File: config.mk
export PLATFORM = ihp-sg13g2
export DESIGN_NAME = logic_unit_arbiter_flat
export DESIGN_NICKNAME = d
export VERILOG_FILES = /design/src/rtl/logic_unit_arbiter_if.sv /design/src/rtl/logic_unit_arbiter.sv /design/src/flat_wrapper.sv
export SDC_FILE = /design/constraint.sdc
export NUM_CORES = 1
export LEC_CHECK = 0
export BUFFER_PORTS_ARGS = -buffer_cell sg13g2_buf_4
export CORE_ASPECT_RATIO = 0.8
export CORE_MARGIN = 20
export CORE_UTILIZATION = 40
export CTS_CLUSTER_SIZE = 8
export DETAILED_ROUTE_END_ITERATION = 10
export PLACE_DENSITY = 0.65
export SLEW_MARGIN = 20
export SYNTH_ARGS = -nofsm -noshare
export SYNTH_HDL_FRONTEND = slang
export SYNTH_SLANG_ARGS = --single-unit
export TNS_END_PERCENT = 50
File: constraint.sdc
create_clock -name clk -period 1.5 [get_ports clk]
set_input_delay 0.225 -clock clk [delete_from_list [all_inputs] [get_ports clk]]
set_output_delay 0.225 -clock clk [all_outputs]
set_load 0.05 [all_outputs]
File: src/rtl/logic_unit_arbiter_if.sv
// logic_unit_arbiter_if: requester-side bus of the shared logic unit arbiter
interface logic_unit_arbiter_if #(parameter int NREQ = 4, parameter int WIDTH = 16);
   localparam int IW = $clog2(NREQ);
   logic [NREQ-1:0]       req;
   logic [2*NREQ-1:0]     op;
   logic [WIDTH*NREQ-1:0] a;
   logic [WIDTH*NREQ-1:0] b;
   logic [NREQ-1:0]       gnt;
   logic [NREQ-1:0]       done;
   logic [WIDTH-1:0]      result;
   logic [IW-1:0]         res_id;
   logic                  busy;
   modport master (output req, op, a, b, input gnt, done, result, res_id, busy);
   modport slave (input req, op, a, b, output gnt, done, result, res_id, busy);
endinterface

File: src/rtl/logic_unit_arbiter.sv
// logic_unit_arbiter: round-robin shared bitwise logic unit, grant then result two cycles after request
module logic_unit_arbiter #(parameter int NREQ = 4, parameter int WIDTH = 16) (
   input logic clk,
   input logic rst_n,
   logic_unit_arbiter_if.slave bus
);
   localparam int IW = $clog2(NREQ);
   localparam logic [NREQ-1:0] one = NREQ'(1);
   typedef enum logic {IDLE, EXEC} state_t;
   state_t state;
   logic [IW-1:0] ptr, k, win;
   logic [1:0] op_q;
   logic [WIDTH-1:0] a_q, b_q, f;
   logic [1:0] op_v [NREQ];
   logic [WIDTH-1:0] a_v [NREQ];
   logic [WIDTH-1:0] b_v [NREQ];
   function automatic logic [IW-1:0] wrap(input int v);
      return IW'(v % NREQ);
   endfunction
   // descending scan so the last hit is the first set bit at or above ptr
   always_comb begin
      win = '0;
      for (int i = NREQ - 1; i >= 0; i--)
         if (bus.req[wrap(int'(ptr) + i)]) win = wrap(int'(ptr) + i);
   end
   always_comb
      for (int i = 0; i < NREQ; i++) begin
         op_v[i] = bus.op[2*i +: 2];
         a_v[i] = bus.a[WIDTH*i +: WIDTH];
         b_v[i] = bus.b[WIDTH*i +: WIDTH];
      end
   assign f = op_q == 2'b00 ? a_q & b_q :
              op_q == 2'b01 ? ~(a_q & b_q) :
              op_q == 2'b10 ? a_q | b_q : a_q ^ b_q;
   assign bus.busy = state == EXEC;
   always_ff @(posedge clk or negedge rst_n)
      if (!rst_n) begin
         state <= IDLE;
         ptr <= '0;
         k <= '0;
         op_q <= '0;
         a_q <= '0;
         b_q <= '0;
         bus.gnt <= '0;
         bus.done <= '0;
         bus.result <= '0;
         bus.res_id <= '0;
      end else begin
         bus.done <= '0;
         if (state == IDLE) begin
            if (|bus.req) begin
               state <= EXEC;
               k <= win;
               op_q <= op_v[win];
               a_q <= a_v[win];
               b_q <= b_v[win];
               bus.gnt <= one << win;
            end
         end else begin
            state <= IDLE;
            bus.gnt <= '0;
            bus.done <= one << k;
            bus.result <= f;
            bus.res_id <= k;
            ptr <= wrap(int'(k) + 1);
         end
      end
endmodule

File: src/flat_wrapper.sv
// flat-port wrapper written by rule: the top's interface ports become plain ports
module logic_unit_arbiter_flat 
#(parameter int NREQ = 4, parameter int WIDTH = 16)
  (clk, rst_n, bus_req, bus_op, bus_a, bus_b, bus_gnt, bus_done, bus_result, bus_res_id, bus_busy);
  logic_unit_arbiter_if #(.NREQ(NREQ), .WIDTH(WIDTH)) bus_i ();
  input logic clk;
  input logic rst_n;
  input wire logic [$bits(bus_i.req)-1:0] bus_req;
  input wire logic [$bits(bus_i.op)-1:0] bus_op;
  input wire logic [$bits(bus_i.a)-1:0] bus_a;
  input wire logic [$bits(bus_i.b)-1:0] bus_b;
  output wire logic [$bits(bus_i.gnt)-1:0] bus_gnt;
  output wire logic [$bits(bus_i.done)-1:0] bus_done;
  output wire logic [$bits(bus_i.result)-1:0] bus_result;
  output wire logic [$bits(bus_i.res_id)-1:0] bus_res_id;
  output wire logic [$bits(bus_i.busy)-1:0] bus_busy;
  assign bus_i.req = bus_req;
  assign bus_i.op = bus_op;
  assign bus_i.a = bus_a;
  assign bus_i.b = bus_b;
  assign bus_gnt = bus_i.gnt;
  assign bus_done = bus_i.done;
  assign bus_result = bus_i.result;
  assign bus_res_id = bus_i.res_id;
  assign bus_busy = bus_i.busy;
  logic_unit_arbiter #(.NREQ(NREQ), .WIDTH(WIDTH)) u_core (.clk(clk), .rst_n(rst_n), .bus(bus_i));
endmodule
==> results of run 1 <==
[stage by stage]
stage          hold WS [ps]  setup slack (ps)
2_1_floorplan           281               383
3_3_place_gp            284              87.8
3_5_place_dp            290              68.2
4_1_cts                 120              94.6
5_1_grt                 119              23.7
6_report                138              85.8
[critical path: stages (launching register included)]
cell and delay (ps):
sg13g2_dfrbpq_1 230, sg13g2_inv_1 90, sg13g2_a221oi_1 200, sg13g2_buf_2 160, sg13g2_buf_1 120, sg13g2_buf_1 140
sg13g2_and3_1 140, sg13g2_o21ai_1 100, sg13g2_a22oi_1 100
[state kept, by name (all words and copies together), names as in the netlist]
register,count
u_core.a_q,16
u_core.b_q,16
u_core.bus.result,16
u_core.bus.done,4
u_core.bus.gnt,4
u_core.bus.res_id,2
u_core.k,2
u_core.op_q,2
u_core.ptr,2
u_core.bus.busy,1
[cells in the final DEF (no fill, tap or decap)]
master,n
sg13g2_xnor2_1,1
sg13g2_nor2b_1,4
sg13g2_nand2b_1,2
sg13g2_a21o_1,8
sg13g2_nor3_1,17
sg13g2_buf_8,4
sg13g2_nand2_1,20
sg13g2_buf_16,16
sg13g2_and2_1,2
sg13g2_nor2_1,28
sg13g2_dfrbpq_1,64
sg13g2_mux2_1,32
sg13g2_dfrbpq_2,1
sg13g2_nor3_2,2
sg13g2_nand2_2,1
sg13g2_inv_1,85
sg13g2_inv_2,2
sg13g2_nand3_1,10
sg13g2_nand4_1,1
sg13g2_a221oi_1,37
sg13g2_a21oi_1,37
sg13g2_and3_1,26
sg13g2_o21ai_1,42
sg13g2_nor2_2,2
sg13g2_buf_2,14
sg13g2_buf_4,173
sg13g2_a22oi_1,37
sg13g2_buf_1,74
sg13g2_nor4_2,1
[metal layers]
layer	up-vias	GRT usage (%)	share of wire, %
Metal1	2297	-	-
Metal4	0	0	1.5
Metal3	68	16.5	50
Metal5	-	0	0
Metal2	2014	20.5	48
[power breakdown]
part	switching (µW)	internal, µW	total [µW]
logic	2030	1650	3680
registers	416	3440	3860
clock network	677	1620	2300
total	3130	6710	9840
[logic make-up after synthesis]
family | Yosys count
AOI/OAI and AO/OA | 161
buffers and inverters | 118
and+or+nand+nor | 116
DFF | 65
muxes | 32
xor gates and xnor gates | 1
[area by class of cell]
class	count	area share, %
timing repair buffer	264	29.2
sequential	65	28.7
inverter	72	3.56
multi-input combinational	310	31.0
clock inverter	15	0.735
clock buffer	17	6.75
[what timing repair did]
action	in CTS	in global routing
resized for setup	0	4
endpoints found under the setup margin	0	13
setup buffers	0	4
[worst max path at each step]
stage	to	slack [ps]	start	depth (start not counted)
2_1_floorplan	u_core.a_q[14]	380	u_core.ptr[1]	8
3_3_place_gp	u_core.b_q[9]	90	bus_req[0]	10
3_5_place_dp	u_core.a_q[11]	70	bus_req[0]	10
4_1_cts	u_core.b_q[6]	90	u_core.ptr[1]	8
5_1_grt	u_core.b_q[6]	20	u_core.ptr[1]	8
6_report	u_core.b_q[7]	90	u_core.ptr[1]	8
==> results.md, run 1 <==
Place:
- The detailed placer's ending HPWL is 19400 µm.
- The count of buffers added on input and output ports is 168.
- The number of placed instances, taps included, is 707.
- The placed instances occupy a cell area of 10200 µm².
- The final weighted congestion in routability-driven placement is 0.591.

Logic synthesis:
- By area, the combinational part of the netlist is dominated by compound AO/OA/AOI/OAI gates.
- By count the netlist is led by sg13g2_inv_1, sg13g2_dfrbpq_1, sg13g2_o21ai_1.
- For this run, the leading register cell type out of synthesis is sg13g2_dfrbpq_1.
- The cell area after technology mapping is 7940 µm².
- Summing the areas of all and, or, nand and nor instances in the mapped netlist gives 13.8% of the synthesized area.
- Measured against the total synthesized area, the mux share comes to 7.32%.
- The most frequent cell after synthesis is sg13g2_inv_1.
- The post-synthesis area per instance is 16.1 µm².
- The number of standard cells after synthesis is 493.
- Summing the sequential cell areas from Yosys gives 40.1% of the chip area.
- By area the synthesized netlist is led by sg13g2_dfrbpq_1, sg13g2_mux2_1, sg13g2_a221oi_1.
- The xor/xnor cell area share of the yosys netlist is 0.183%.
- For this run, the number of Yosys warnings is 1.
- The compound-gate portion of the synthesized area is 22.1%.
- Synthesis inferred 65 register bits.
- Summed over all instances, the cell type with the most area after synthesis is sg13g2_dfrbpq_1.
- The number of nets handed over by synthesis was 635.
- The share of synthesized area in the top cell type comes to roughly 40%.
- Synthesis instantiated 28 different standard cells from the library.

GRT:
- The number of antenna violations at the first check in global routing is 0.
- The first global-routing pass estimated 33500 µm of wire.
- In the global route stage, overall resource usage came out at between 9 and 10%.
- The total overflow left after global routing is 0.
- The pin count of the biggest net entering global routing is 17.
- The via count of the first global-routing pass came to approximately 4700.

STA:
- Clock skew on the completed layout was measured at 9.09 ps.
- At the pin with the least slew margin, the transition time is 340 ps.
- The sum of negative setup slack is 0 ps.
- The final number of max-transition violations is 0.
- In this run the tightest slew margin relative to its limit is 86.4%.
- Setup repair after global routing left no endpoint under its margin.
- The count of final hold-check violations is 0.
- For this run, the top clock speed supported by timing is 707 MHz.
- The number of max-fanout violations in the final report was 1.
- The final critical path takes up 94.3% of the cycle.
- The time the worst path needs with I/O delays and setup is 1410 ps.
- Setup violations remaining at the end of the flow were counted as 0.

Worst setup path:
- The critical setup path kind is reg2reg.
- The biggest fanout along the worst timing path is 6.
- The worst setup path is launched from a register.
- The endpoint of the lowest-slack register-to-register path is u_core.b_q[7].
- The launch point of the worst reg-to-reg path is u_core.ptr[1].
- The number of cells traversed by the worst register-to-register path is 8.
- The critical path data required time is 1660 ps.
- The worst-case register-to-register setup slack is between 80 and 90 ps.
- Data arrives at the worst endpoint at 1580 ps.
- The worst setup path is captured at a register.

Cells and area:
- Cells fill between 50% and 60% of the core in the end.
- Excluding fillers, the count of instances in the completed layout stands at ~740.
- The post-layout instance area is about 11000 µm².
- The layout overhead on the synthesized area is 39.9%.
- The multi-input combinational cell area is 3450 µm².
- Cells with a size suffix above 1 make up 29.1% of the layout.
- The area of all sequential standard cells is 3190 µm².
- In the final design database the tool counted 872 nets.
- The total of fill cells in the finished design is about 1000.
- The diode insertion count for antenna repair is 0.

Flow run:
- The number of maximum-capacitance constraint violations is 0.

Drt:
- The routed length on Metal2 is 11000 µm.
- The wire length on Metal4 is 349 µm.
- The via density per instance is 5.89.
- In this run the remaining antenna-violating nets after routing total 0.
- Dividing the detail-routed wire length by the instance count gives 30.6 µm.
- The remaining design rule violation count is 0.
- The routed layout has roughly 4400 vias.
- The wire length on Metal3 is 11400 µm.
- For this block, the initial DRC count from the detailed router was 254.
- The detailed-route wire length is 22800 µm.
- The detailed-router iteration count before antenna repair is 4.

Die:
- The floorplan has 32 rows.
- 169 I/O pins were placed.
- The effective utilization at floorplan is between 40% and 50%.
- The die span in x is 198 µm.
- The vertical die dimension is between 150 and 200 µm.
- The floorplan die area is 32800 µm².
- The area of the placeable core is 19000 µm².
- The well tap count is 0.

Worst hold path:
- The worst min-delay path category is in2async.

Clock tree:
- The maximum buffer depth of the clock tree is 2.
- Clock latency on the worst-skew pair, taken at its later pin, is around 300 ps.
- The root buffer cell is sg13g2_buf_8.
- The TritonCTS clock tree is built.
- After clock tree synthesis, the clock-pin slew on the worst setup and hold paths is 30 ps.
- The clock drives 65 sinks.
- The level count of the clock H-tree is 4.
- TritonCTS created 17 clock buffers.
- The hold buffer count at cts is 0.

Run status:
- The final reports fail on fanout limit.
- The run finished, with violations left.

Pwr:
- The worst-case IR drop observed on VDD is between 0.015 and 0.02 V.
- The power per unit of standard cell area is 886 nW/µm².
- The analysis attributes to cell leakage a power of 0.588 µW.
- Power comes to 9840 µW.
(Power assumes the default switching activity.)
==> run 2, diff against run 1 <==
Settings changed: REMOVE_ABC_BUFFERS from default to 1.
==> run 2 against run 1 <==
The flow still finishes with violations (fanout limit); combinational power shrank 3%; first-iteration DRC count fell by 5.1%; sequential share of layout area up 0.28 points; register-to-register slack improved by 30 ps; global-route usage fell by 0.52 points; clock power is essentially flat; core utilization down 0.57 points; critical endpoint is now u_core.b_q[2].
==> results.md, run 2 (synthesis gave the netlist of run 1 again) <==
Cells and area:
- Top library cells by usage in the layout, fill and taps aside: sg13g2_buf_4, sg13g2_inv_1, sg13g2_dfrbpq_1 (was sg13g2_buf_4, sg13g2_inv_1, sg13g2_buf_1).
- Top flop regs: u_core.a_q (16), u_core.b_q (16), u_core.bus.result (16) (unchanged).
- The number of nets in the final layout came to 860 (was 872).
- The layout overhead on the synthesized area is 38.5% (was 39.9%).
- The multi-input combinational cell area is 3450 µm² (about the same).
- The total of fill cells in the finished design is 1047 (was 1023).
- The diode insertion count for antenna repair came to 0 (unchanged).
- The area of all sequential standard cells was 3190 µm² (unchanged).
- The share of post-route cells with drive strength above 1 is 29.8% (was 29.1%).
- The count of non-filler cells in the finished layout is 731 (was 743).
- The leading cell type in the layout, fill and taps excluded is sg13g2_buf_4 (unchanged).

Drt:
- The routed wire length per instance came to 28.9 µm (was 30.6 µm).
- The detailed-router iteration count before antenna repair is 4 (unchanged).
- The count of nets left with antenna violations after detail routing is 0 (unchanged).
- The number of DRC markers in iteration 0 was 241 (was 254).
- The number of vias in the routed layout was 4337 (was 4379).
- The wire length on Metal3 is 10200 µm (was 11400 µm).
- The routed length on Metal2 is 10400 µm (was 11000 µm).
- The remaining design rule violation count is 0 (unchanged).
- The via density per instance is 5.93 (was 5.89).
- The wire length on Metal4 came to 496 µm (was 349 µm).
- The detailed-route wire length is 21100 µm (was 22800 µm).

Worst setup path:
- The signal arrival time at the worst endpoint is 1540 ps (was 1580 ps).
- The critical setup path kind is reg2reg (unchanged).
- The critical path data required time was 1660 ps (about the same).
- The number of cells traversed by the worst register-to-register path was 8 (unchanged).
- The biggest fanout along the worst timing path was 8 (was 6).
- The critical path capture point type is a register (unchanged).
- The sort of element at the start of the critical path is a register (unchanged).

Die:
- The effective utilization at floorplan is 41.8% (unchanged).
- The die span in x is 198 µm (unchanged).
- The number of standard-cell rows in the floorplan is 32 (unchanged).
- The area of the placeable core is 19000 µm² (unchanged).
- The number of primary I/O pins is 169 (unchanged).
- The vertical die dimension is 166 µm (unchanged).
- The well tap count is 0 (unchanged).
- The floorplan die area is 32800 µm² (unchanged).

STA:
- The final number of max-transition violations is 0 (unchanged).
- The post-route clock period utilization is 92.1% (was 94.3%).
- The headroom to the max-slew limit is 90.0% (was 86.4%).
- The sum of negative setup slack is 0 ps (unchanged).
- The number of max-fanout violations in the final report is 1 (unchanged).
- The worst-case clock skew came to 10.3 ps (was 9.09 ps).
- The transition time of the tightest slew-check pin is 251 ps (was 340 ps).
- The time the worst path needs with I/O delays and setup is 1380 ps (was 1410 ps).
- RSZ-0062 raised after global routing: no (unchanged).
- The highest achievable clock rate is 723 MHz (was 707 MHz).
- The worst hold slack after final layout is 133 ps (was 138 ps).
- The count of final hold-check violations is 0 (unchanged).
- The number of setup violations in the final report is 0 (unchanged).

GRT:
- The total overflow reported by the global router is 0 (unchanged).
- The pin count of the biggest net entering global routing is 17 (unchanged).
- The via count of the first global-routing pass is 4685 (was 4695).
- The all-layer global routing usage is 8.64% (was 9.17%).
- The wire length of the first global-routing pass is 32600 µm (was 33500 µm).
- The number of antenna violations at the first check in global routing is 0 (unchanged).

Worst hold path:
- The worst min-delay path category is in2async (unchanged).

Pwr:
- The power per unit of standard cell area was 882 nW/µm² (was 886 nW/µm²).
- The clock power share was 23.6% (was 23.4%).
- The worst supply voltage drop on vdd is 0.00913 V (was 0.0164 V).
- The power dissipated by switching net loads was 3030 µW (was 3130 µW).
- The switching share of power is 31.3% (was 31.8%).
- The proportion of power drawn by combinational gates is 36.9% (was 37.4%).
- The design internal power is 6660 µW (was 6710 µW).
- The part of the total power dissipated in sequential elements is 39.5% (was 39.2%).
- The leakage power summed over all cells was 0.589 µW (was 0.588 µW).
- The post-layout total power was 9700 µW (was 9840 µW).

Clock tree:
- The number of buffers created by CTS is 17 (unchanged).
- The maximum buffer depth of the clock tree is 2 (unchanged).
- The clock insertion delay at the later pin of the skew report is 300 ps (about the same).
- The level count of the clock H-tree came to 4 (unchanged).
- The clock transition at the register clock pins on the worst setup and hold paths after CTS is 30 ps (about the same).
- The root buffer cell is sg13g2_buf_8 (unchanged).
- The TritonCTS clock tree is built (unchanged).
- The clock sink count is 65 (unchanged).

Run status:
- Outcome: finished, violations left (unchanged).
- Violations in the final reports: fanout limit (unchanged).

Place:
- The final weighted congestion in routability-driven placement is 0.597 (was 0.591).
- The number of buffer cells added on primary ports is 168 (unchanged).
- The detailed placer's ending HPWL is 17600 µm (was 19400 µm).
- The number of instances in the placed design is 697 (was 707).

Flow run:
- The number of maximum-capacitance constraint violations came to 0 (unchanged).
run 2: power groups by stage:
stage	Clock (µW)	Combinational, µW	Sequential (µW)
floorplan	0	1720	4240
global placement	0	3470	3820
detailed placement	0	3540	3850
CTS	2310	3570	3830
global route	2400	3900	3890
finish	2290	3580	3830
run 2: worst max-delay path: stages (launching register included):
cell and delay (ps):
sg13g2_dfrbpq_1 270, sg13g2_nor2_2 70, sg13g2_a221oi_1 170, sg13g2_buf_1 140
sg13g2_buf_1 150, sg13g2_buf_2 150, sg13g2_and3_1 140, sg13g2_o21ai_1 80
sg13g2_a22oi_1 90
run 2: path summary, 6_finish.rpt:
| kind | start | end | slack (ps) |
|---|---|---|---|
| worst max-delay path | u_core.ptr[0] | u_core.b_q[2] | 120 |
| worst min-delay path | rst_n | u_core.bus.result[15] | 130 |
| worst max register to register | u_core.ptr[0] | u_core.b_q[2] | 120 |
| worst min register to register | u_core.bus.res_id[0] | u_core.bus.res_id[0] | 290 |
| max in group asynchronous | rst_n | u_core.op_q[0] | 870 |
| min in group clk | bus_b[4] | u_core.b_q[4] | 170 |
run 2: per-layer routing:
metal	share of wire, %	GRT usage, %	vias up
Metal3	48	15.1	92
Metal5	0	0	-
Metal2	49	19.5	1977
Metal1	-	-	2268
Metal4	2.3	0.374	0
run 2: final cells by class:
| type | count | area share (%) |
|---|---|---|
| clock inverters | 15 | 0.742 |
| multi-input cells | 310 | 31.4 |
| clock buffers | 17 | 6.81 |
| repair buffers | 252 | 28.5 |
| flip-flops and latches | 65 | 29.0 |
| inverters | 72 | 3.60 |
run 2: repair_timing:
item / CTS / global route
gates resized for setup: 0 / 9
hold buffers: 0 / 0
setup buffers: 0 / 2
endpoints found under the setup margin: 0 / 31
endpoints found under the hold margin: 0 / 0
run 2: metrics by stage:
| step | setup WS (ps) | utilization, % | area (µm²) |
|---|---|---|---|
| floorplan | -1190 | - | 7030 |
| global placement | 78.2 | 53.4 | 10100 |
| detailed placement | 19.4 | 53.4 | 10100 |
| CTS | 26.8 | 57.8 | 11000 |
| global route | 19.6 | 57.9 | 11000 |
| finish | 118 | 57.9 | 11000 |
==> run 3, diff against run 2 <==
Settings changed: MAX_ROUTING_LAYER from default to Metal4.
==> run 3 against run 2 <==
Critical endpoint is now u_core.op_q[1]; core utilization is essentially flat; die area stayed put; highest routed layer unchanged; power barely moved; non-clock buffer count stayed put; the flow still finishes with violations (fanout limit); largest cell class unchanged.
==> results.md, run 3 (synthesis gave the netlist of run 1 again) <==
Cells and area:
- The leading cell type in the layout, fill and taps excluded is sg13g2_buf_4 (unchanged).
- The count of non-filler cells in the finished layout came to 731 (unchanged).
- Top library cells by usage in the layout, fill and taps aside: sg13g2_buf_4, sg13g2_inv_1, sg13g2_dfrbpq_1 (unchanged).
- The post-layout instance area is 11000 µm² (about the same).
- The total of fill cells in the finished design came to 1048 (was 1047).
- The diode insertion count for antenna repair was 0 (unchanged).
- The share of post-route cells with drive strength above 1 is 29.7% (was 29.8%).
- The layout overhead on the synthesized area is 38.5% (about the same).
- The number of nets in the final layout is 860 (unchanged).
- Top flop regs: u_core.a_q (16), u_core.b_q (16), u_core.bus.result (16) (unchanged).

Pwr:
- The power per unit of standard cell area came to 881 nW/µm² (was 882 nW/µm²).
- The worst supply voltage drop on vdd came to 0.00913 V (about the same).
- The leakage power summed over all cells is 0.589 µW (about the same).
- The post-layout total power was 9690 µW (was 9700 µW).

STA:
- The count of final hold-check violations is 0 (unchanged).
- The number of max-fanout violations in the final report is 1 (unchanged).
- The worst-case clock skew is 7.40 ps (was 10.3 ps).
- The sum of negative setup slack is 0 ps (unchanged).
- The time the worst path needs with I/O delays and setup is 1420 ps (was 1380 ps).
- The highest achievable clock rate is 702 MHz (was 723 MHz).
- The post-route clock period utilization is 95.0% (was 92.1%).
- The final number of max-transition violations is 0 (unchanged).
- The transition time of the tightest slew-check pin is 258 ps (was 251 ps).
- The headroom to the max-slew limit was 89.7% (was 90.0%).
- The number of setup violations in the final report is 0 (unchanged).

Worst setup path:
- The critical path capture point type is a register (unchanged).
- The launch point of the worst reg-to-reg path is u_core.ptr[1] (was u_core.ptr[0]).
- The worst-case register-to-register setup slack is 80 ps (was 120 ps).
- The critical path startpoint is u_core.ptr[1] (was u_core.ptr[0]).
- The critical path data required time is 1660 ps (about the same).
- The standard cell with the maximum stage delay on the critical path is sg13g2_dfrbpq_1 (unchanged).
- The cell repeated most along the worst path is sg13g2_buf_2 (was sg13g2_buf_1).
- The signal arrival time at the worst endpoint is 1590 ps (was 1540 ps).
- The sort of element at the start of the critical path was a register (unchanged).
- The biggest fanout along the worst timing path is 8 (unchanged).
- The maximum single-stage delay on the critical path is 260 ps (was 270 ps).
- The critical setup path kind is reg2reg (unchanged).
- The endpoint of the lowest-slack register-to-register path is u_core.op_q[1] (was u_core.b_q[2]).
- Worst-path cell chain: buf_1, nand2b_1, a21oi_1, a221oi_1, buf_2, buf_2, o21ai_1, a22oi_1 (was nor2_2, a221oi_1, buf_1, buf_1, buf_2, and3_1, o21ai_1, a22oi_1).
- The number of cells traversed by the worst register-to-register path is 8 (unchanged).

Drt:
- The number of DRC markers in iteration 0 was 203 (was 241).
- The detailed-router iteration count before antenna repair is 4 (unchanged).
- The remaining design rule violation count is 0 (unchanged).
- The detailed-route wire length is 21100 µm (about the same).
- The number of vias in the routed layout came to 4312 (was 4337).
- The via density per instance was 5.90 (was 5.93).
- The routed wire length per instance is 28.9 µm (about the same).
- The count of nets left with antenna violations after detail routing is 0 (unchanged).

Die:
- The number of primary I/O pins is 169 (unchanged).
- The vertical die dimension came to 166 µm (unchanged).
- The number of standard-cell rows in the floorplan was 32 (unchanged).
- The effective utilization at floorplan was 41.8% (unchanged).
- The area of the placeable core is 19000 µm² (unchanged).
- The floorplan die area is 32800 µm² (unchanged).
- The well tap count is 0 (unchanged).
- The die span in x is 198 µm (unchanged).

GRT:
- The number of antenna violations at the first check in global routing was 0 (unchanged).
- The pin count of the biggest net entering global routing is 17 (unchanged).
- The all-layer global routing usage came to 12.0% (was 8.64%).
- The total overflow reported by the global router is 0 (unchanged).
- The wire length of the first global-routing pass is 32600 µm (about the same).
- The via count of the first global-routing pass is 4738 (was 4685).

Clock tree:
- The clock transition at the register clock pins on the worst setup and hold paths after CTS is 30 ps (about the same).
- The level count of the clock H-tree is 4 (unchanged).
- The root buffer cell was sg13g2_buf_8 (unchanged).
- The TritonCTS clock tree was built (unchanged).
- The clock insertion delay at the later pin of the skew report is 290 ps (was 300 ps).
- The number of buffers created by CTS is 17 (unchanged).
- The maximum buffer depth of the clock tree is 2 (unchanged).
- The clock sink count was 65 (unchanged).

Run status:
- Violations in the final reports: fanout limit (unchanged).
- Outcome: finished, violations left (unchanged).

Flow run:
- The number of maximum-capacitance constraint violations is 0 (unchanged).

Worst hold path:
- The worst min-delay path category is in2async (unchanged).

Place:
- The detailed placer's ending HPWL is 17600 µm (unchanged).
- The number of buffer cells added on primary ports came to 168 (unchanged).
- The instance area at placement came to 10100 µm² (unchanged).
- The number of instances in the placed design was 697 (unchanged).
- The final weighted congestion in routability-driven placement is 0.750 (was 0.597).
==> run 3: power breakdown <==
| group | switching (µW) | internal [µW] |
|---|---|---|
| registers | 387 | 3440 |
| logic | 1980 | 1600 |
| clock network | 664 | 1620 |
| total | 3030 | 6660 |
==> run 3: area by class of cell <==
type / instances / area [µm²] / area share (%)
Clock buffer: 17 / 749 / 6.82
Clock inverter: 15 / 81.6 / 0.743
Inverter: 72 / 396 / 3.60
Multi-Input combinational cell: 310 / 3450 / 31.4
Sequential cell: 65 / 3180 / 29.0
Timing Repair Buffer: 252 / 3130 / 28.5
==> run 3: through the flow <==
step	setup slack, ps	util, %	hold WS (ps)
global placement	78.2	53.4	286
finish	75.5	57.9	138
CTS	26.8	57.8	119
global route	-17.0	57.9	121
floorplan	-1190	-	281
detailed placement	19.4	53.4	286
==> run 3: worst max path at each step <==
| stage | end | slack [ps] |
|---|---|---|
| floorplan | u_core.a_q[0] | -1190 |
| global placement | u_core.a_q[13] | 80 |
| detailed placement | u_core.b_q[10] | 20 |
| CTS | u_core.b_q[10] | 30 |
| global route | u_core.b_q[5] | -20 |
| finish | u_core.op_q[1] | 80 |
==> run 3: timing repair <==
action / in CTS / in global routing
gates resized for setup: 0 / 8
setup buffers: 0 / 2
hold buffers: 0 / 0
setup endpoints to repair: 0 / 31
==> run 3: critical path: cells and delay by family, from the launching register on <==
kind | cells | cell delay [ps]
buffers and inverters | 3 | 510
and+or+nand+nor | 1 | 110
DFF | 1 | 260
AOI/OAI and AO/OA | 4 | 400
==> run 3: metal layers <==
layer,up-vias,GRT usage [%],wire (µm)
Metal1,2268,-,-
Metal4,0,0.374,476
Metal3,74,15.2,10200
Metal2,1970,19.5,10400
Metal5,-,-,0
